===== src/rtl/approx_mul_pkg.sv =====
// Shared definitions for the pipelined 4-quadrant approximate multiplier.
// Quadrant indices (also the bit positions in the per-transaction mode
// vector), pipeline latency and the truncation-mask helper.
package approx_mul_pkg;

  localparam int QLL = 0;  // al * bl
  localparam int QLH = 1;  // al * bh
  localparam int QHL = 2;  // ah * bl
  localparam int QHH = 3;  // ah * bh

  localparam int APPROX_MUL_LAT = 3;

  // Keep mask: ones in bits [width-1:trunc], zeros in the truncated LSBs.
  // trunc >= width yields an all-zero mask, clearing the whole product.
  // Results wider than 64 bits are not supported (WIDTH <= 64).
  function automatic logic [63:0] trunc_mask(input int trunc, input int width);
    logic [63:0] m;
    m = '0;
    for (int i = 0; i < 64; i++) begin
      if ((i >= trunc) && (i < width)) m[i] = 1'b1;
    end
    return m;
  endfunction

endpackage


===== src/rtl/approx_mul_pipe_if.sv =====
// Operand/product handshake bundle for approx_mul_pipe.
// master = producer/consumer side, slave = the multiplier.
interface approx_mul_pipe_if #(
  parameter int WIDTH = 8
);
  logic               in_valid;
  logic               in_ready;
  logic [WIDTH-1:0]   a;
  logic [WIDTH-1:0]   b;
  logic [3:0]         mode;
  logic               out_valid;
  logic               out_ready;
  logic [2*WIDTH-1:0] prod;

  modport master (
    output in_valid, a, b, mode, out_ready,
    input  in_ready, out_valid, prod
  );

  modport slave (
    input  in_valid, a, b, mode, out_ready,
    output in_ready, out_valid, prod
  );
endinterface


===== src/rtl/approx_quad_mul.sv =====
// One H x H unsigned quadrant multiplier. When approx_en is set the TRUNC
// least-significant bits of the product are cleared. Purely combinational.
module approx_quad_mul
  import approx_mul_pkg::*;
#(
  parameter int H     = 4,
  parameter int TRUNC = 2
) (
  input  logic [H-1:0]   x,
  input  logic [H-1:0]   y,
  input  logic           approx_en,
  output logic [2*H-1:0] q
);

  localparam int QW = 2 * H;
  localparam logic [63:0]   MASK64 = trunc_mask(TRUNC, QW);
  localparam logic [QW-1:0] MASK   = MASK64[QW-1:0];

  logic [QW-1:0] full;

  // Exact product, then optional LSB truncation.
  always_comb begin
    full = QW'(x) * QW'(y);
    q    = approx_en ? (full & MASK) : full;
  end

endmodule


===== src/rtl/approx_mul_pipe.sv =====
// 3-stage pipelined 4-quadrant approximate multiplier with valid/ready on
// both sides. S1 registers operands+mode, S2 registers the four quadrant
// products, S3 registers the shift-add recombined product.
// Optional error statistics: define APPROX_MUL_ERR_STAT_EN to add the
// stat_clr / err_cnt / err_max ports and the exact-product side path.
module approx_mul_pipe
  import approx_mul_pkg::*;
#(
  parameter int WIDTH = 8,  // even, >= 4
  parameter int TRUNC = 2   // 0 .. WIDTH-1
) (
  input  logic clk,
  input  logic rst_n,
  approx_mul_pipe_if.slave bus
`ifdef APPROX_MUL_ERR_STAT_EN
  ,
  input  logic               stat_clr,
  output logic [15:0]        err_cnt,
  output logic [2*WIDTH-1:0] err_max
`endif
);

  localparam int H  = WIDTH / 2;
  localparam int QW = 2 * H;
  localparam int PW = 2 * WIDTH;

  // Whole pipe moves together; it only stalls when the output is held.
  logic advance;

  // S1 state
  logic             vld_p1_q, vld_p1_d;
  logic [WIDTH-1:0] a_p1_q, a_p1_d;
  logic [WIDTH-1:0] b_p1_q, b_p1_d;
  logic [3:0]       mode_p1_q, mode_p1_d;

  // S2 state
  logic                vld_p2_q, vld_p2_d;
  logic [3:0][QW-1:0]  q_p2_q, q_p2_d;

  // S3 state
  logic          vld_p3_q, vld_p3_d;
  logic [PW-1:0] prod_p3_q, prod_p3_d;

  // Quadrant operands and products between S1 and S2
  logic [3:0][H-1:0]  qx;
  logic [3:0][H-1:0]  qy;
  logic [3:0][QW-1:0] q_comb;
  logic [PW-1:0]      prod_sum;

  assign advance       = !vld_p3_q || bus.out_ready;
  assign bus.in_ready  = advance;
  assign bus.out_valid = vld_p3_q;
  assign bus.prod      = prod_p3_q;

  // ---- S1 -> S2: split operands into half-width quadrant factors ----
  always_comb begin
    qx[QLL] = a_p1_q[H-1:0];     qy[QLL] = b_p1_q[H-1:0];
    qx[QLH] = a_p1_q[H-1:0];     qy[QLH] = b_p1_q[WIDTH-1:H];
    qx[QHL] = a_p1_q[WIDTH-1:H]; qy[QHL] = b_p1_q[H-1:0];
    qx[QHH] = a_p1_q[WIDTH-1:H]; qy[QHH] = b_p1_q[WIDTH-1:H];
  end

  for (genvar gi = 0; gi < 4; gi++) begin : g_quad
    approx_quad_mul #(
      .H     (H),
      .TRUNC (TRUNC)
    ) u_quad (
      .x         (qx[gi]),
      .y         (qy[gi]),
      .approx_en (mode_p1_q[gi]),
      .q         (q_comb[gi])
    );
  end

  // ---- S2 -> S3: shift-add recombination at full product width ----
  always_comb begin
    prod_sum = (PW'(q_p2_q[QHH]) << WIDTH)
             + ((PW'(q_p2_q[QHL]) + PW'(q_p2_q[QLH])) << H)
             + PW'(q_p2_q[QLL]);
  end

  // Next-state for all stages; data only loads behind a valid bit.
  always_comb begin
    vld_p1_d  = vld_p1_q;
    a_p1_d    = a_p1_q;
    b_p1_d    = b_p1_q;
    mode_p1_d = mode_p1_q;
    vld_p2_d  = vld_p2_q;
    q_p2_d    = q_p2_q;
    vld_p3_d  = vld_p3_q;
    prod_p3_d = prod_p3_q;
    if (advance) begin
      vld_p1_d = bus.in_valid;
      vld_p2_d = vld_p1_q;
      vld_p3_d = vld_p2_q;
      if (bus.in_valid) begin
        a_p1_d    = bus.a;
        b_p1_d    = bus.b;
        mode_p1_d = bus.mode;
      end
      if (vld_p1_q) q_p2_d    = q_comb;
      if (vld_p2_q) prod_p3_d = prod_sum;
    end
  end

  // Pipeline registers; reset discards everything in flight.
  always_ff @(posedge clk or negedge rst_n) begin
    if (!rst_n) begin
      vld_p1_q  <= 1'b0;
      a_p1_q    <= '0;
      b_p1_q    <= '0;
      mode_p1_q <= '0;
      vld_p2_q  <= 1'b0;
      q_p2_q    <= '0;
      vld_p3_q  <= 1'b0;
      prod_p3_q <= '0;
    end else begin
      vld_p1_q  <= vld_p1_d;
      a_p1_q    <= a_p1_d;
      b_p1_q    <= b_p1_d;
      mode_p1_q <= mode_p1_d;
      vld_p2_q  <= vld_p2_d;
      q_p2_q    <= q_p2_d;
      vld_p3_q  <= vld_p3_d;
      prod_p3_q <= prod_p3_d;
    end
  end

`ifdef APPROX_MUL_ERR_STAT_EN
  // Exact product rides alongside the approximate path through S2 and S3.
  logic [PW-1:0] exact_p2_q, exact_p2_d;
  logic [PW-1:0] exact_p3_q, exact_p3_d;
  logic [15:0]   err_cnt_q, err_cnt_d;
  logic [PW-1:0] err_max_q, err_max_d;
  logic          out_xfer;
  logic [PW-1:0] err_diff;

  assign err_cnt = err_cnt_q;
  assign err_max = err_max_q;

  // Exact side path and error statistics; clear beats an update.
  always_comb begin
    exact_p2_d = exact_p2_q;
    exact_p3_d = exact_p3_q;
    err_cnt_d  = err_cnt_q;
    err_max_d  = err_max_q;
    out_xfer   = vld_p3_q && bus.out_ready;
    err_diff   = exact_p3_q - prod_p3_q;
    if (advance) begin
      if (vld_p1_q) exact_p2_d = PW'(a_p1_q) * PW'(b_p1_q);
      if (vld_p2_q) exact_p3_d = exact_p2_q;
    end
    if (stat_clr) begin
      err_cnt_d = '0;
      err_max_d = '0;
    end else if (out_xfer) begin
      if ((err_diff != '0) && (err_cnt_q != 16'hFFFF)) err_cnt_d = err_cnt_q + 16'd1;
      if (err_diff > err_max_q) err_max_d = err_diff;
    end
  end

  // Statistics registers.
  always_ff @(posedge clk or negedge rst_n) begin
    if (!rst_n) begin
      exact_p2_q <= '0;
      exact_p3_q <= '0;
      err_cnt_q  <= '0;
      err_max_q  <= '0;
    end else begin
      exact_p2_q <= exact_p2_d;
      exact_p3_q <= exact_p3_d;
      err_cnt_q  <= err_cnt_d;
      err_max_q  <= err_max_d;
    end
  end
`endif

endmodule


===== src/flat_wrapper.sv =====
// flat-port wrapper written by rule: the top's interface ports become plain ports
module approx_mul_pipe_flat import approx_mul_pkg::*;
#(
  parameter int WIDTH = 8,               
  parameter int TRUNC = 2                  
)
  (clk, rst_n, bus_in_valid, bus_a, bus_b, bus_mode, bus_out_ready, bus_in_ready, bus_out_valid, bus_prod);
  approx_mul_pipe_if #(.WIDTH(WIDTH)) bus_i ();
  input  logic clk;
  input  logic rst_n;
  input wire logic [$bits(bus_i.in_valid)-1:0] bus_in_valid;
  input wire logic [$bits(bus_i.a)-1:0] bus_a;
  input wire logic [$bits(bus_i.b)-1:0] bus_b;
  input wire logic [$bits(bus_i.mode)-1:0] bus_mode;
  input wire logic [$bits(bus_i.out_ready)-1:0] bus_out_ready;
  output wire logic [$bits(bus_i.in_ready)-1:0] bus_in_ready;
  output wire logic [$bits(bus_i.out_valid)-1:0] bus_out_valid;
  output wire logic [$bits(bus_i.prod)-1:0] bus_prod;
  assign bus_i.in_valid = bus_in_valid;
  assign bus_i.a = bus_a;
  assign bus_i.b = bus_b;
  assign bus_i.mode = bus_mode;
  assign bus_i.out_ready = bus_out_ready;
  assign bus_in_ready = bus_i.in_ready;
  assign bus_out_valid = bus_i.out_valid;
  assign bus_prod = bus_i.prod;
  approx_mul_pipe #(.WIDTH(WIDTH), .TRUNC(TRUNC)) u_core (.clk(clk), .rst_n(rst_n), .bus(bus_i));
endmodule

===== config.mk =====
export PLATFORM = ihp-sg13g2
export DESIGN_NAME = approx_mul_pipe_flat
export DESIGN_NICKNAME = d
export VERILOG_FILES = /design/src/rtl/approx_mul_pkg.sv /design/src/rtl/approx_mul_pipe_if.sv /design/src/rtl/approx_quad_mul.sv /design/src/rtl/approx_mul_pipe.sv /design/src/flat_wrapper.sv
export SDC_FILE = /design/constraint.sdc
export NUM_CORES = 1
export LEC_CHECK = 0
export ABC_CLOCK_PERIOD_IN_PS = 3500
export BUFFER_PORTS_ARGS = -buffer_cell sg13g2_buf_2
export CORE_AREA = 20 20 175 178
export CTS_CLUSTER_SIZE = 7
export DETAILED_ROUTE_END_ITERATION = 16
export DIE_AREA = 0 0 195 198
export GPL_ROUTABILITY_DRIVEN = 0
export PLACE_DENSITY = 0.66
export SYNTH_ARGS = -nofsm -noshare
export SYNTH_HDL_FRONTEND = slang
export SYNTH_HIERARCHICAL = 1
export SYNTH_SLANG_ARGS = --single-unit

===== constraint.sdc =====
create_clock -name clk -period 3.5 [get_ports clk]
set_clock_uncertainty 0.2 [all_clocks]
set_input_delay 0.175 -clock clk [delete_from_list [all_inputs] [get_ports clk]]
set_output_delay 0.175 -clock clk [all_outputs]
set_load 0.005 [all_outputs]

# [Word level (Yosys, flattened, before mapping)]
# Index checks and enable logic that the tools add are counted.
[word_totals] reg_bits=71 latch_bits=0 ram_bits=0 romBits=0 input_bits=24 wordCells=27 memories=0
[op_classes] n_addsub=3 n_mul=4 n_div=0 magnitude_cmp=0 n_eq_ne=0 shift=0 mux=4 bitwise_logic=0 reduce_logical=5
[op_table] op="$mul A4 B4 Y8" n=4
[op_table] op="$add A16 B16 Y16" n=1
[op_table] op="$add A16 B8 Y16" n=1
[op_table] op="$add A8 B8 Y9" n=1
[op_table] op="$mux W2" n=4
[op_table] op="$reduce_and A2 Y1" n=3
[op_table] op="$logic_not A1 Y1" n=1
[op_table] op="$logic_or A1 B1 Y1" n=1

# [Logic depth before layout (Yosys ltp)]
# Gate-level depths: netlist (run 1).
[depth] word_depth=3 ltp_mapped=12 mapped_depth_nobuf=11

# [Cells and area by module]
# The synthesis (run 1) kept the hierarchy.
[by_module_without_submodules] mod="approx_mul_pipe" instances=1 cells_each=305 area_each_um2=6372.0 seq_area_each_um2=3478.2
[by_module_without_submodules] mod="approx_quad_mul" instances=4 cells_each=112 area_each_um2=1220.8 seq_area_each_um2=0.0

# [Worst setup path after synthesis (run 1)]
# No wires, ideal clock.
[synth_path] path_type="flip-flop to flip-flop" from="reg u_core/q_p2_q[8] (netlist name)" to="reg u_core.prod_p3_q[13] (netlist: u_core/bus.prod[13])" arrival_time_ns=1.993 required_time_ns=3.178 path_slack_ns=1.185 stages_incl_launch_ff=13 path_buffers=1 period_less_slack_ns=2.315 path_cell_list="dfrbpq_1 -> buf_16 -> nand3_1 -> a221oi_1 -> a21oi_2 -> o21ai_1 -> nand3_1 -> a21o_2 -> a221oi_1 -> nand3_1 -> a221oi_1 -> xnor2_1 -> o21ai_1"
[synth_between] elab_chain_len=3
[synth_rtl] item="from (decl)" line="approx_mul_pipe.sv:38" rtl="logic [3:0][QW-1:0] q_p2_q, q_p2_d;"
[synth_rtl] item="from (signal assigned)" line="approx_mul_pipe.sv:123" rtl="q_p2_q <= q_p2_d;"
[synth_rtl] item="$add A8 B8 Y9" line="approx_mul_pipe.sv:78" rtl="+ ((PW'(q_p2_q[QHL]) + PW'(q_p2_q[QLH])) << H)"
[synth_rtl] item="$add A16 B16 Y16" line="approx_mul_pipe.sv:78"
[synth_rtl] item="$add A16 B8 Y16" line="approx_mul_pipe.sv:79" rtl="+ PW'(q_p2_q[QLL]);"
[synth_rtl] item="to (signal assigned)" line="approx_mul_pipe.sv:125" rtl="prod_p3_q <= prod_p3_d;"
[synth_rtl] item="to (decl)" line="approx_mul_pipe.sv:42" rtl="logic [PW-1:0] prod_p3_q, prod_p3_d;"
# Every way passes these cells.
# A chain may end at the register's enable or synchronous reset.

# [Worst setup path in the final report (run 1)]
[layout_path] from="reg u_core/q_p2_q[17] (netlist name)" to="reg u_core.prod_p3_q[14] (netlist: u_core/bus.prod[14])"
# Same word-level chain as after synthesis.

==> flow_metrics.py, run 1 <==
metrics = {
    "routing": {
        "routed-wl-metal4_um": 709,
        "drt_pass1_iterations": 4,
        "drt.antenna.violating_nets": 0,
        "wl_um": 20200,
        "total_routed_wire_length_on_the_metal2_layer_um": 10300,
        "routed-via-count": 5805,
        "metal3WireLength_um": 9260,
        "detail_route.drc_violations": 0,
        "initialDrtViolationCount": 282,
        "detail_route.wl_per_cell_um": 23.3,
        "drt-vias-per-instance": 6.67,
    },
    "timing": {
        "final_hold_viol_count": 0,
        "fin_tns_setup_ns": 0,
        "maxSlewHeadroom_pct": 82.8,
        "max_fanout_violation_count": 1,
        "final_cycle_utilization_of_the_critical_path_pct": 74.4,
        "drv_slew": 0,
        "max_freq_mhz": 384,
        "setup_viol_count_final": 0,
        "transition_at_the_pin_with_the_smallest_max_transition_slack_ns": 0.432,
        "timing.hold.ws_ns": 0.0310,
        "grt_setup_unrepaired": "false",
        "shortest_period_the_worst_path_allows_ns": 2.60,
    },
    "final_layout": {
        "final_net_count": 887,
        "post_route_cells_drive_above_1_share_pct": 9.66,
        "antennaDiodeCount": 0,
        "syn_to_final_growth_pct": 11.2,
        "post_layout_nonfiller_instances": 870,
    },
    "critical_path": {
        "critPathRequiredTime_ns": 3.48,
        "timing.critical_path.fanout_max": 7,
        "type_of_the_setup_path_with_the_least_slack": "reg -> reg",
        "data_arrival_time_at_the_worst_slack_endpoint_ns": 2.58,
        "end_kind": "flop",
        "critical_path.startpoint_type": "flop",
    },
    "placement": {
        "place_hpwl_um": 16000,
        "dp.cells": 822,
        "count_of_buffers_from_port_buffering": 41,
    },
    "clocking": {
        "cts_htree_levels": 4,
        "cts_num_sinks": 71,
        "cts-resized-gates": 0,
        "clkLatencyLatePin_ns": 0.29,
        "tritoncts": "built",
        "postCtsHoldBufs": 22,
        "clock_path_buffers": 2,
        "clockRootBuffer": "buf_8",
        "clkTransAtPathRegs_ns": 0.03,
        "cts.repair_timing.setup_buffer_count": 0,
        "tritoncts.num_buffers": 17,
    },
    "global_route": {
        "grt_first_pass_wirelength_um": 32900,
        "vias_in_the_first_global_route": 5548,
        "pin_count_of_the_biggest_net_entering_global_routing": 17,
        "grt_antenna_before_repair": 0,
        "globalRouteOverflowTotal": 0,
        "grt.total_usage_pct": 7.04,
    },
    "die": {
        "die_height_um": 198,
        "tapCellCount": 0,
        "top_level_ports": 42,
        "design.core.area_mm2": 0.0240,
        "floorplan.die.width_um": 195,
        "initial_core_util_pct": 47.0,
        "floorplan.rows": 41,
        "fp.dieArea_mm2": 0.0386,
    },
    "synthesis": {
        "post-synth-top-area-fraction_pct": 30.9,
        "post_synth_instance_area_mm2": 0.0113,
        "ys.flop_type": "dfrbpq_1",
        "post_synth.cell_area_avg_um2": 14.9,
        "synth-warning-count": 8,
        "synth.yosys.seq_area_share_pct": 30.9,
        "synth_top_area_cell": "dfrbpq_1",
        "flip_flop_and_latch_count_after_synthesis": 71,
        "ys_top_cells_by_area": "dfrbpq_1 31%, mux2_1 11%, xnor2_1 7.4%",
        "synthesis.nets": 777,
        "netlist_top_cells_count": "76 x o21ai_1, 71 x dfrbpq_1, 69 x mux2_1, 64 x nand2_1, 57 x xnor2_1",
        "yosys.cell_types.count": 38,
        "synthesis.instances": 753,
        "synthMostInstantiatedCell": "o21ai_1",
    },
    "pwr": {
        "ir_worst_vdd_mv": 17.2,
        "leakagePower_nw": 790,
        "power_per_cell_area_mw_per_mm2": 401,
    },
    "status": {
        "status": "complete, but fails checks",
        "violated_checks": "fanout limit",
    },
    "flow_run": {
        "max_cap_violations": 0,
    },
    "worst_hold_path": {
        "timing.hold.worst.class": "in -> reg",
    },
}
-- path summary, 6_finish.rpt --
path | startpoint | endpoint | slack [ns] | depth (start not counted)
worst max-delay path | u_core/q_p2_q[17] | u_core/bus.prod[14] | 0.90 | 11
worst min-delay path | bus_out_ready | u_core/bus.out_valid | 0.03 | 3
worst max register to register | u_core/q_p2_q[17] | u_core/bus.prod[14] | 0.90 | 11
worst min register to register | u_core/bus.prod[8] | u_core/bus.prod[8] | 0.08 | 2
max in group asynchronous | rst_n | u_core/bus.prod[11] | 2.03 | 5
min in group asynchronous | rst_n | u_core/b_p1_q[3] | 0.25 | 2
-- report_power, final --
part	internal (W)	switching [W]
logic	0.00108	0.00122
clock network	0.000691	0.000291
registers	0.00154	0.000202
total	0.00331	0.00171
-- through the flow --
stage / total power, W / setup slack, ns / cell area (µm²) / util [%]
after global placement: 0.00393 / 1.03 / 11400 / 47.4
after global routing: 0.00535 / 0.685 / 12500 / 52.3
final: 0.00502 / 0.896 / 12500 / 52.3
after CTS: 0.00503 / 0.926 / 12500 / 52.3
after detailed placement: 0.00401 / 0.924 / 11400 / 47.4
after floorplan: 0.00365 / 1.18 / 11300 / -
-- layer usage --
metal | GRT usage [%] | share of wire (%) | vias to the layer above
Metal5 | 0 | 0 | -
Metal4 | 0 | 3.5 | 0
Metal3 | 11.2 | 46 | 171
Metal2 | 17.7 | 51 | 2669
Metal1 | - | - | 2965
-- logic make-up after synthesis --
logic type,count (synthesis),synth area share [%]
and+or+nand+nor,295,24.7
AOI/OAI and AO/OA,175,15.8
xor gates and xnor gates,69,8.90
buffers and inverters,73,8.38
muxes,70,11.3
DFF,71,30.9
-- worst max-delay path, stage by stage (launching register included) --
cell	delay [ns]
dfrbpq_1	0.25
nand3_1	0.11
a221oi_1	0.39
a21oi_2	0.14
o21ai_1	0.20
nand3_1	0.16
a21o_2	0.18
a221oi_1	0.33
a22oi_1	0.18
nor3_1	0.15
xnor2_1	0.12
o21ai_1	0.06
-- layout by cell type (no fill, tap or decap) --
master and n:
buf_8 1, xnor2_1 57, xor2_1 12, buf_2 41
a21oi_1 37, o21ai_1 76, nand2_1 64, or3_2 1
nor4_1 6, dfrbpq_1 71, and3_1 21, nand2b_1 18
a21o_2 1, nor2_1 45, nor4_2 1, and2_1 27
nand3_1 21, nand2_2 12, a21oi_2 2, or3_1 2
mux2_1 69, nor3_2 4, nor3_1 19, buf_1 71
a22oi_1 36, buf_16 16, mux2_2 1, nor2b_1 1
nand3b_1 18, inv_1 39, or4_1 1, and2_2 4
and4_1 8, a221oi_1 14, dlygate4sd3_1 22, a21o_1 9
or2_1 11, nand4_1 11
-- layout make-up --
cell class | count | area [µm²]
Clock buffer | 17 | 749
Clock inverter | 9 | 49.0
Fill cell | 1381 | 11400
Inverter | 30 | 163
Multi-Input combinational cell | 609 | 6830
Sequential cell | 71 | 3480
Timing Repair Buffer | 134 | 1250
-- sequential cells by signal (all words and copies together), names as in the netlist --
register,cells
u_core/bus.out_valid,1
u_core/mode_p1_q,4
u_core/bus.prod,16
u_core/vld_p2_q,1
u_core/q_p2_q,32
u_core/vld_p1_q,1
u_core/a_p1_q,8
u_core/b_p1_q,8
Note: power is estimated with default switching activity, not from simulation.
==> run 2, diff against run 1 <==
ABC_AREA = 1   (was default)
ABC_CLOCK_PERIOD_IN_PS = 2100   (was 3500)
CORE_AREA = 20 20 159 162   (was 20 20 175 178)
DIE_AREA = 0 0 179 182   (was 0 0 195 198)
PLACE_DENSITY = 0.7   (was 0.66)
clock period = 2.1 ns   (was 3.5 ns; I/O delays follow)
==> flow_metrics.py, run 2 <==
metrics = {
    "status": {
        "status": "complete, but fails checks",
        "violated_checks": "fanout limit",
    },
    "clocking": {
        "tritoncts": "built",
        "cts_num_sinks": 71,
        "cts_htree_levels": 4,
        "clock_path_buffers": 2,
        "clkLatencyLatePin_ns": 0.30,
        "clockRootBuffer": "buf_8",
        "clkTransAtPathRegs_ns": 0.03,
        "tritoncts.num_buffers": 17,
    },
    "routing": {
        "drt_pass1_iterations": 4,
        "metal3WireLength_um": 6840,
        "drt-vias-per-instance": 5.52,
        "maxUsedRoutingLayer": "Metal4",
        "drt.antenna.violating_nets": 0,
        "routed-via-count": 4321,
        "initialDrtViolationCount": 148,
        "wl_um": 15300,
        "detail_route.wl_per_cell_um": 19.6,
        "detail_route.drc_violations": 0,
        "total_routed_wire_length_on_the_metal2_layer_um": 7990,
        "routed-wl-metal4_um": 516,
    },
    "final_layout": {
        "final_instance_area_mm2": 0.0110,
        "largest_register_ffs": 32,
        "mostFrequentLayoutCells": "83 x nand2_1, 69 x dfrbpq_1, 63 x inv_1",
        "post_route_cells_drive_above_1_share_pct": 19.7,
        "most_common_cell_after_layout_fill_and_taps_aside": "nand2_1",
        "top_register": "u_core/q_p2_q",
        "syn_to_final_growth_pct": 21.3,
        "antennaDiodeCount": 0,
        "final_net_count": 800,
    },
    "critical_path": {
        "regToRegStartpoint": "u_core/q_p2_q[16]",
        "end_kind": "flop",
        "worst_case_register_to_register_setup_slack_ns": 0.07,
        "critical_path.startpoint_type": "flop",
        "worstSetupEndpoint": "u_core/bus.prod[15]",
        "data_arrival_time_at_the_worst_slack_endpoint_ns": 2.01,
        "type_of_the_setup_path_with_the_least_slack": "reg -> reg",
        "timing.reg2reg.worst_path_depth": 21,
        "timing.critical_path.fanout_max": 4,
        "crit_path_start": "u_core/q_p2_q[16]",
        "critical_path.reg2reg.endpoint": "u_core/bus.prod[15]",
        "critPathRequiredTime_ns": 2.08,
    },
    "synthesis": {
        "post_synth_instance_area_mm2": 0.00909,
        "synth.yosys.seq_area_share_pct": 38.2,
        "ys.flop_type": "dfrbpq_1",
        "post_synth.cell_area_avg_um2": 14.1,
        "post-synth-top-area-fraction_pct": 38.2,
        "synthMostInstantiatedCell": "nand2_1",
        "flip_flop_and_latch_count_after_synthesis": 71,
        "synth_top_area_cell": "dfrbpq_1",
        "yosys.cell_types.count": 23,
        "synthesis.nets": 668,
        "ys_top_cells_by_area": "dfrbpq_1 38%, mux2_1 8.0%, nand2_1 7.1%",
        "netlist_top_cells_count": "89 x nand2_1, 71 x dfrbpq_1, 59 x nor2_1, 55 x nand3_1, 54 x inv_1",
        "synthesis.instances": 644,
        "synth-warning-count": 8,
    },
    "timing": {
        "max_fanout_violation_count": 1,
        "grt_setup_unrepaired": "true",
        "final_cycle_utilization_of_the_critical_path_pct": 96.7,
        "shortest_period_the_worst_path_allows_ns": 2.03,
        "timing.hold.ws_ns": 0.0919,
        "maxSlewHeadroom_pct": 88.6,
        "transition_at_the_pin_with_the_smallest_max_transition_slack_ns": 0.286,
        "drv_slew": 0,
        "setup_viol_count_final": 0,
        "final_hold_viol_count": 0,
        "max_freq_mhz": 493,
    },
    "global_route": {
        "pin_count_of_the_biggest_net_entering_global_routing": 17,
        "globalRouteOverflowTotal": 0,
        "grt.total_usage_pct": 6.54,
        "vias_in_the_first_global_route": 4361,
        "grt_antenna_before_repair": 0,
        "grt_first_pass_wirelength_um": 25100,
    },
    "die": {
        "tapCellCount": 0,
        "fp.dieArea_mm2": 0.0326,
        "initial_core_util_pct": 48.2,
        "floorplan.die.width_um": 179,
        "top_level_ports": 42,
        "die_height_um": 182,
        "design.core.area_mm2": 0.0189,
        "floorplan.rows": 36,
    },
    "pwr": {
        "finalPower_w": 0.00809,
        "power.share.sequential_pct": 35.5,
        "power.share.switching_pct": 32.8,
        "power_per_cell_area_mw_per_mm2": 733,
        "total_switching_power_w": 0.00265,
        "leakagePower_nw": 575,
        "p_comb_share_pct": 44.3,
        "ir_worst_vdd_mv": 31.2,
        "power.share.clock_pct": 20.2,
        "internal_power_w": 0.00544,
    },
    "flow_run": {
        "max_cap_violations": 0,
    },
    "placement": {
        "placement.cell_area_mm2": 0.00968,
        "place_hpwl_um": 12200,
        "count_of_buffers_from_port_buffering": 41,
    },
    "worst_hold_path": {
        "worstHoldStart": "u_core/q_p2_q[1]",
        "timing.hold.worst.class": "reg -> reg",
    },
}
-- run 2: changes by cell type in the layout (fill, tap and decap cells not counted), moves of 22 or more --
cell / previous run / this run
mux2_1: 69 / 40
o21ai_1: 76 / 13
xor2_1: 12 / 35
nand2_2: 12 / 59
and2_1: 27 / 5
a22oi_1: 36 / 0
nor2b_1: 1 / 31
nand3_1: 21 / 55
inv_1: 39 / 63
-- run 2: how the worst min path moves through the flow --
stage                         end  depth (start not counted)  slack (ns)
3_5_place_dp     u_core/q_p2_q[3]                          2        0.09
5_1_grt          u_core/q_p2_q[1]                          2        0.12
4_1_cts          u_core/q_p2_q[3]                          2         0.1
6_report         u_core/q_p2_q[1]                          2        0.09
3_3_place_gp   u_core/bus.prod[1]                          2        0.09
2_1_floorplan    u_core/a_p1_q[0]                          0       0.002
-- run 2: power by group through the flow --
| stage | Clock, W | Combinational (W) | Sequential, W |
|---|---|---|---|
| floorplan | 0 | 0.00264 | 0.00284 |
| detailed placement | 0 | 0.00333 | 0.00289 |
| finish | 0.00164 | 0.00358 | 0.00287 |
| CTS | 0.00166 | 0.00338 | 0.00288 |
| global route | 0.00171 | 0.00400 | 0.00293 |
| global placement | 0 | 0.00323 | 0.00287 |
-- run 2: area by class of cell --
type / count / area (µm²)
Clock buffer: 17 / 749
Clock inverter: 9 / 49.0
Fill cell: 981 / 7850
Inverter: 70 / 410
Multi-Input combinational cell: 493 / 5150
Sequential cell: 71 / 3480
Timing Repair Buffer: 123 / 1190
-- run 2: logic make-up (layout without fill, tap and decap cells) --
family / count (synthesis) / in the layout / share of synthesized area (%)
flops: 71 / 71 / 38.2
mux: 40 / 40 / 7.98
buf+inv: 80 / 219 / 5.49
compound gates: 63 / 63 / 6.60
simple gates: 316 / 316 / 29.9
xor+xnor: 74 / 74 / 11.8
-- run 2: stage by stage --
step / utilization (%) / worst slack [ns] / std cells / TNS, ns
2_1_floorplan: - / 0.221 / 644 / 0
3_3_place_gp: 51.3 / 0.109 / 716 / 0
3_5_place_dp: 51.3 / -0.00390 / 716 / -0.00390
4_1_cts: 57.6 / 0.000611 / 767 / 0
5_1_grt: 58.4 / -0.129 / 783 / -0.316
6_report: 58.4 / 0.0700 / 783 / 0
-- run 2: per-layer routing --
metal   vias up  track usage, %
Metal3       84            10.8
Metal4        0          0.0817
Metal5        -               0
Metal1     2385               -
Metal2     1852            15.8
-- run 2: worst max-delay path: stages, from the launching register on --
cell and delay [ns]:
dfrbpq_2 0.20, nand2_2 0.06, o21ai_1 0.17, nand2_2 0.10
nand2_2 0.04, nand2_2 0.06, nand2_2 0.05, nand2_2 0.05
nand2_2 0.04, nand2_2 0.07, nand2_2 0.04, nand2_2 0.08
nand2_2 0.05, xnor2_1 0.12, nand2_2 0.08, nand2_2 0.04
nand2_2 0.05, nand3_1 0.07, nand4_1 0.16, nand2_1 0.07
nand3_1 0.08, nand2_1 0.04
-- run 2: repair_timing --
item,CTS,global route
cloned,0,0
resized for setup,0,10
endpoints found under the setup margin,1,4
pin swaps,4,10
hold buffers,24,0
setup buffers,1,16
hold endpoints to repair,32,0
==> run 3, diff against run 2 <==
ABC_AREA = default   (was 1)
CORE_AREA = 20 20 175 178   (was 20 20 159 162)
DIE_AREA = 0 0 195 198   (was 0 0 179 182)
PLACE_DENSITY = 0.68   (was 0.7)
==> flow_metrics.py, run 3 (same netlist as run 1, synthesis figures left out) <==
metrics = {
    "pwr": {
        "ir_worst_vdd_mv": 11.7,
        "leakagePower_nw": 752,
        "power_per_cell_area_mw_per_mm2": 673,
    },
    "critical_path": {
        "end_kind": "flop",
        "critPathSlowestCell": "dfrbpq_2",
        "type_of_the_setup_path_with_the_least_slack": "reg -> reg",
        "crit_chain": "nand3_1 -> a221oi_1 -> buf_2 -> a21oi_2 -> o21ai_1 -> buf_2 -> a21oi_2 -> a21o_2 -> buf_1 -> o21ai_1 -> nor2_1 -> a221oi_1 -> xnor2_1 -> o21ai_1",
        "crit_path_start": "u_core/q_p2_q[17]",
        "critical_path.reg2reg.endpoint": "u_core/bus.prod[13]",
        "timing.critical_path.fanout_max": 5,
        "cp_num_cells": 14,
        "worstSetupEndpoint": "u_core/bus.prod[13]",
        "critPathRequiredTime_ns": 2.08,
        "regToRegStartpoint": "u_core/q_p2_q[17]",
        "crit_top_cell": "o21ai_1",
        "timing.reg2reg.worst_path_depth": 14,
        "worst_case_register_to_register_setup_slack_ns": -0.1,
        "critical_path.startpoint_type": "flop",
        "buffer_and_inverter_count_on_the_worst_path": 3,
        "data_arrival_time_at_the_worst_slack_endpoint_ns": 2.17,
        "max_stage_delay_ns": 0.20,
        "cpLargestDelayFamily": "compound AO/OA/AOI/OAI gates",
    },
    "routing": {
        "drt_pass1_iterations": 4,
        "drt.antenna.violating_nets": 0,
        "detail_route.drc_violations": 0,
        "detail_route.wl_per_cell_um": 23.2,
        "routed-via-count": 6087,
        "initialDrtViolationCount": 432,
        "drt-vias-per-instance": 6.41,
        "wl_um": 22000,
    },
    "timing": {
        "maxSlewHeadroom_pct": 87.9,
        "drv_slew": 0,
        "final_hold_viol_count": 0,
        "post-route-worst-setup-slack_ns": -0.0964,
        "max_freq_mhz": 455,
        "final_cycle_utilization_of_the_critical_path_pct": 105,
        "grt_setup_unrepaired": "true",
        "setup_viol_count_final": 4,
        "shortest_period_the_worst_path_allows_ns": 2.20,
        "transition_at_the_pin_with_the_smallest_max_transition_slack_ns": 0.303,
        "max_fanout_violation_count": 1,
    },
    "die": {
        "design.core.area_mm2": 0.0240,
        "floorplan.die.width_um": 195,
        "floorplan.rows": 41,
        "die_height_um": 198,
        "initial_core_util_pct": 47.0,
        "fp.dieArea_mm2": 0.0386,
        "top_level_ports": 42,
        "tapCellCount": 0,
    },
    "flow_run": {
        "max_cap_violations": 0,
    },
    "final_layout": {
        "sequential_cell_area_mm2": 0.00349,
        "top_register": "u_core/q_p2_q",
        "mostFrequentLayoutCells": "129 x buf_1, 76 x o21ai_1, 69 x mux2_1",
        "syn_to_final_growth_pct": 17.5,
        "post_route_cells_drive_above_1_share_pct": 11.9,
        "final_net_count": 961,
        "largest_register_ffs": 32,
        "nFillCells": 1352,
        "antennaDiodeCount": 0,
        "final_util_pct": 55.2,
        "final_instance_area_mm2": 0.0132,
        "most_common_cell_after_layout_fill_and_taps_aside": "buf_1",
        "multi_input_comb_area_mm2": 0.00686,
    },
    "clocking": {
        "clock_path_buffers": 2,
        "clkTransAtPathRegs_ns": 0.03,
        "clkLatencyLatePin_ns": 0.30,
        "clockRootBuffer": "buf_8",
        "cts_num_sinks": 71,
        "cts_htree_levels": 4,
        "tritoncts": "built",
        "tritoncts.num_buffers": 17,
    },
    "global_route": {
        "grt_antenna_before_repair": 0,
        "pin_count_of_the_biggest_net_entering_global_routing": 17,
        "vias_in_the_first_global_route": 5968,
        "globalRouteOverflowTotal": 0,
        "grt_first_pass_wirelength_um": 35500,
        "grt.total_usage_pct": 7.65,
    },
    "placement": {
        "placement.cell_area_mm2": 0.0118,
        "count_of_buffers_from_port_buffering": 41,
        "place_hpwl_um": 17100,
    },
    "status": {
        "status": "complete, but fails checks",
        "violated_checks": "fanout limit, setup timing",
    },
    "worst_hold_path": {
        "timing.hold.worst.class": "in -> reg",
    },
}
[run 3: cell types whose count changed in the layout (fill, tap and decap cells not counted), sizes merged, moves of 23 or more]
| cell | delta |
|---|---|
| o21ai | +63 |
| and2 | +26 |
| inv | -40 |
| nor2b | -30 |
| mux2 | +30 |
| nand3 | -34 |
| a22oi | +36 |
| buf | +91 |
| xor2 | -23 |
| nand2 | -66 |
[run 3: through the flow]
stage	total power, W	cells	worst slack, ns	hold slack, ns	setup TNS (ns)
after floorplan	0.00608	753	-0.189	0.00201	-0.656
after global placement	0.00676	874	-0.00883	0.0714	-0.00883
after detailed placement	0.00693	874	-0.0881	0.0750	-0.233
after CTS	0.00876	940	-0.0461	0.0361	-0.0717
after global routing	0.00947	950	-0.225	0.0746	-0.962
final	0.00890	950	-0.0964	0.0480	-0.269
[run 3: cell type report]
cell class / instances / area share [%]
Multi-Input combinational cell: 609 / 51.9
Sequential cell: 71 / 26.4
Timing Repair Buffer: 208 / 14.2
Clock buffer: 23 / 6.00
Inverter: 30 / 1.23
Clock inverter: 9 / 0.370
[run 3: what timing repair did]
item / 4_1_cts / 5_1_grt
setup buffers: 10 / 10
gates resized for setup: 7 / 5
hold buffers: 24 / 0
setup endpoints to repair: 4 / 5
pin swaps: 13 / 15
hold endpoints to repair: 28 / 0
[run 3: where the power goes]
| part | switching [W] | internal [W] |
|---|---|---|
| Sequential | 0.000330 | 0.00257 |
| Clock | 0.000502 | 0.00118 |
| Combinational | 0.00222 | 0.00210 |
[run 3: tightest hold or removal path: stages]
cell and delay (ns):
buf_2 0.05, nand2b_1 0.14, buf_1 0.14, o21ai_1 0.07
[run 3: how the worst min path moves through the flow]
| stage | start | to | cells after the start |
|---|---|---|---|
| 2_1_floorplan | rst_n | u_core/a_p1_q[0] | 0 |
| 3_3_place_gp | u_core/bus.prod[8] | u_core/bus.prod[8] | 2 |
| 6_report | bus_out_ready | u_core/vld_p2_q | 4 |
| 5_1_grt | bus_out_ready | u_core/vld_p2_q | 4 |
| 3_5_place_dp | u_core/bus.prod[8] | u_core/bus.prod[8] | 2 |
| 4_1_cts | bus_out_ready | u_core/vld_p2_q | 4 |
[run 3: layer usage]
layer / GRT usage (%) / share of wire [%] / wire length [µm] / vias up
Metal1: - / - / - / 3110
Metal2: 19.4 / 52 / 11400 / 2768
Metal3: 11.9 / 44 / 9600 / 207
Metal4: 0.314 / 4.3 / 954 / 2
Metal5: 0 / 0.15 / 33 / -
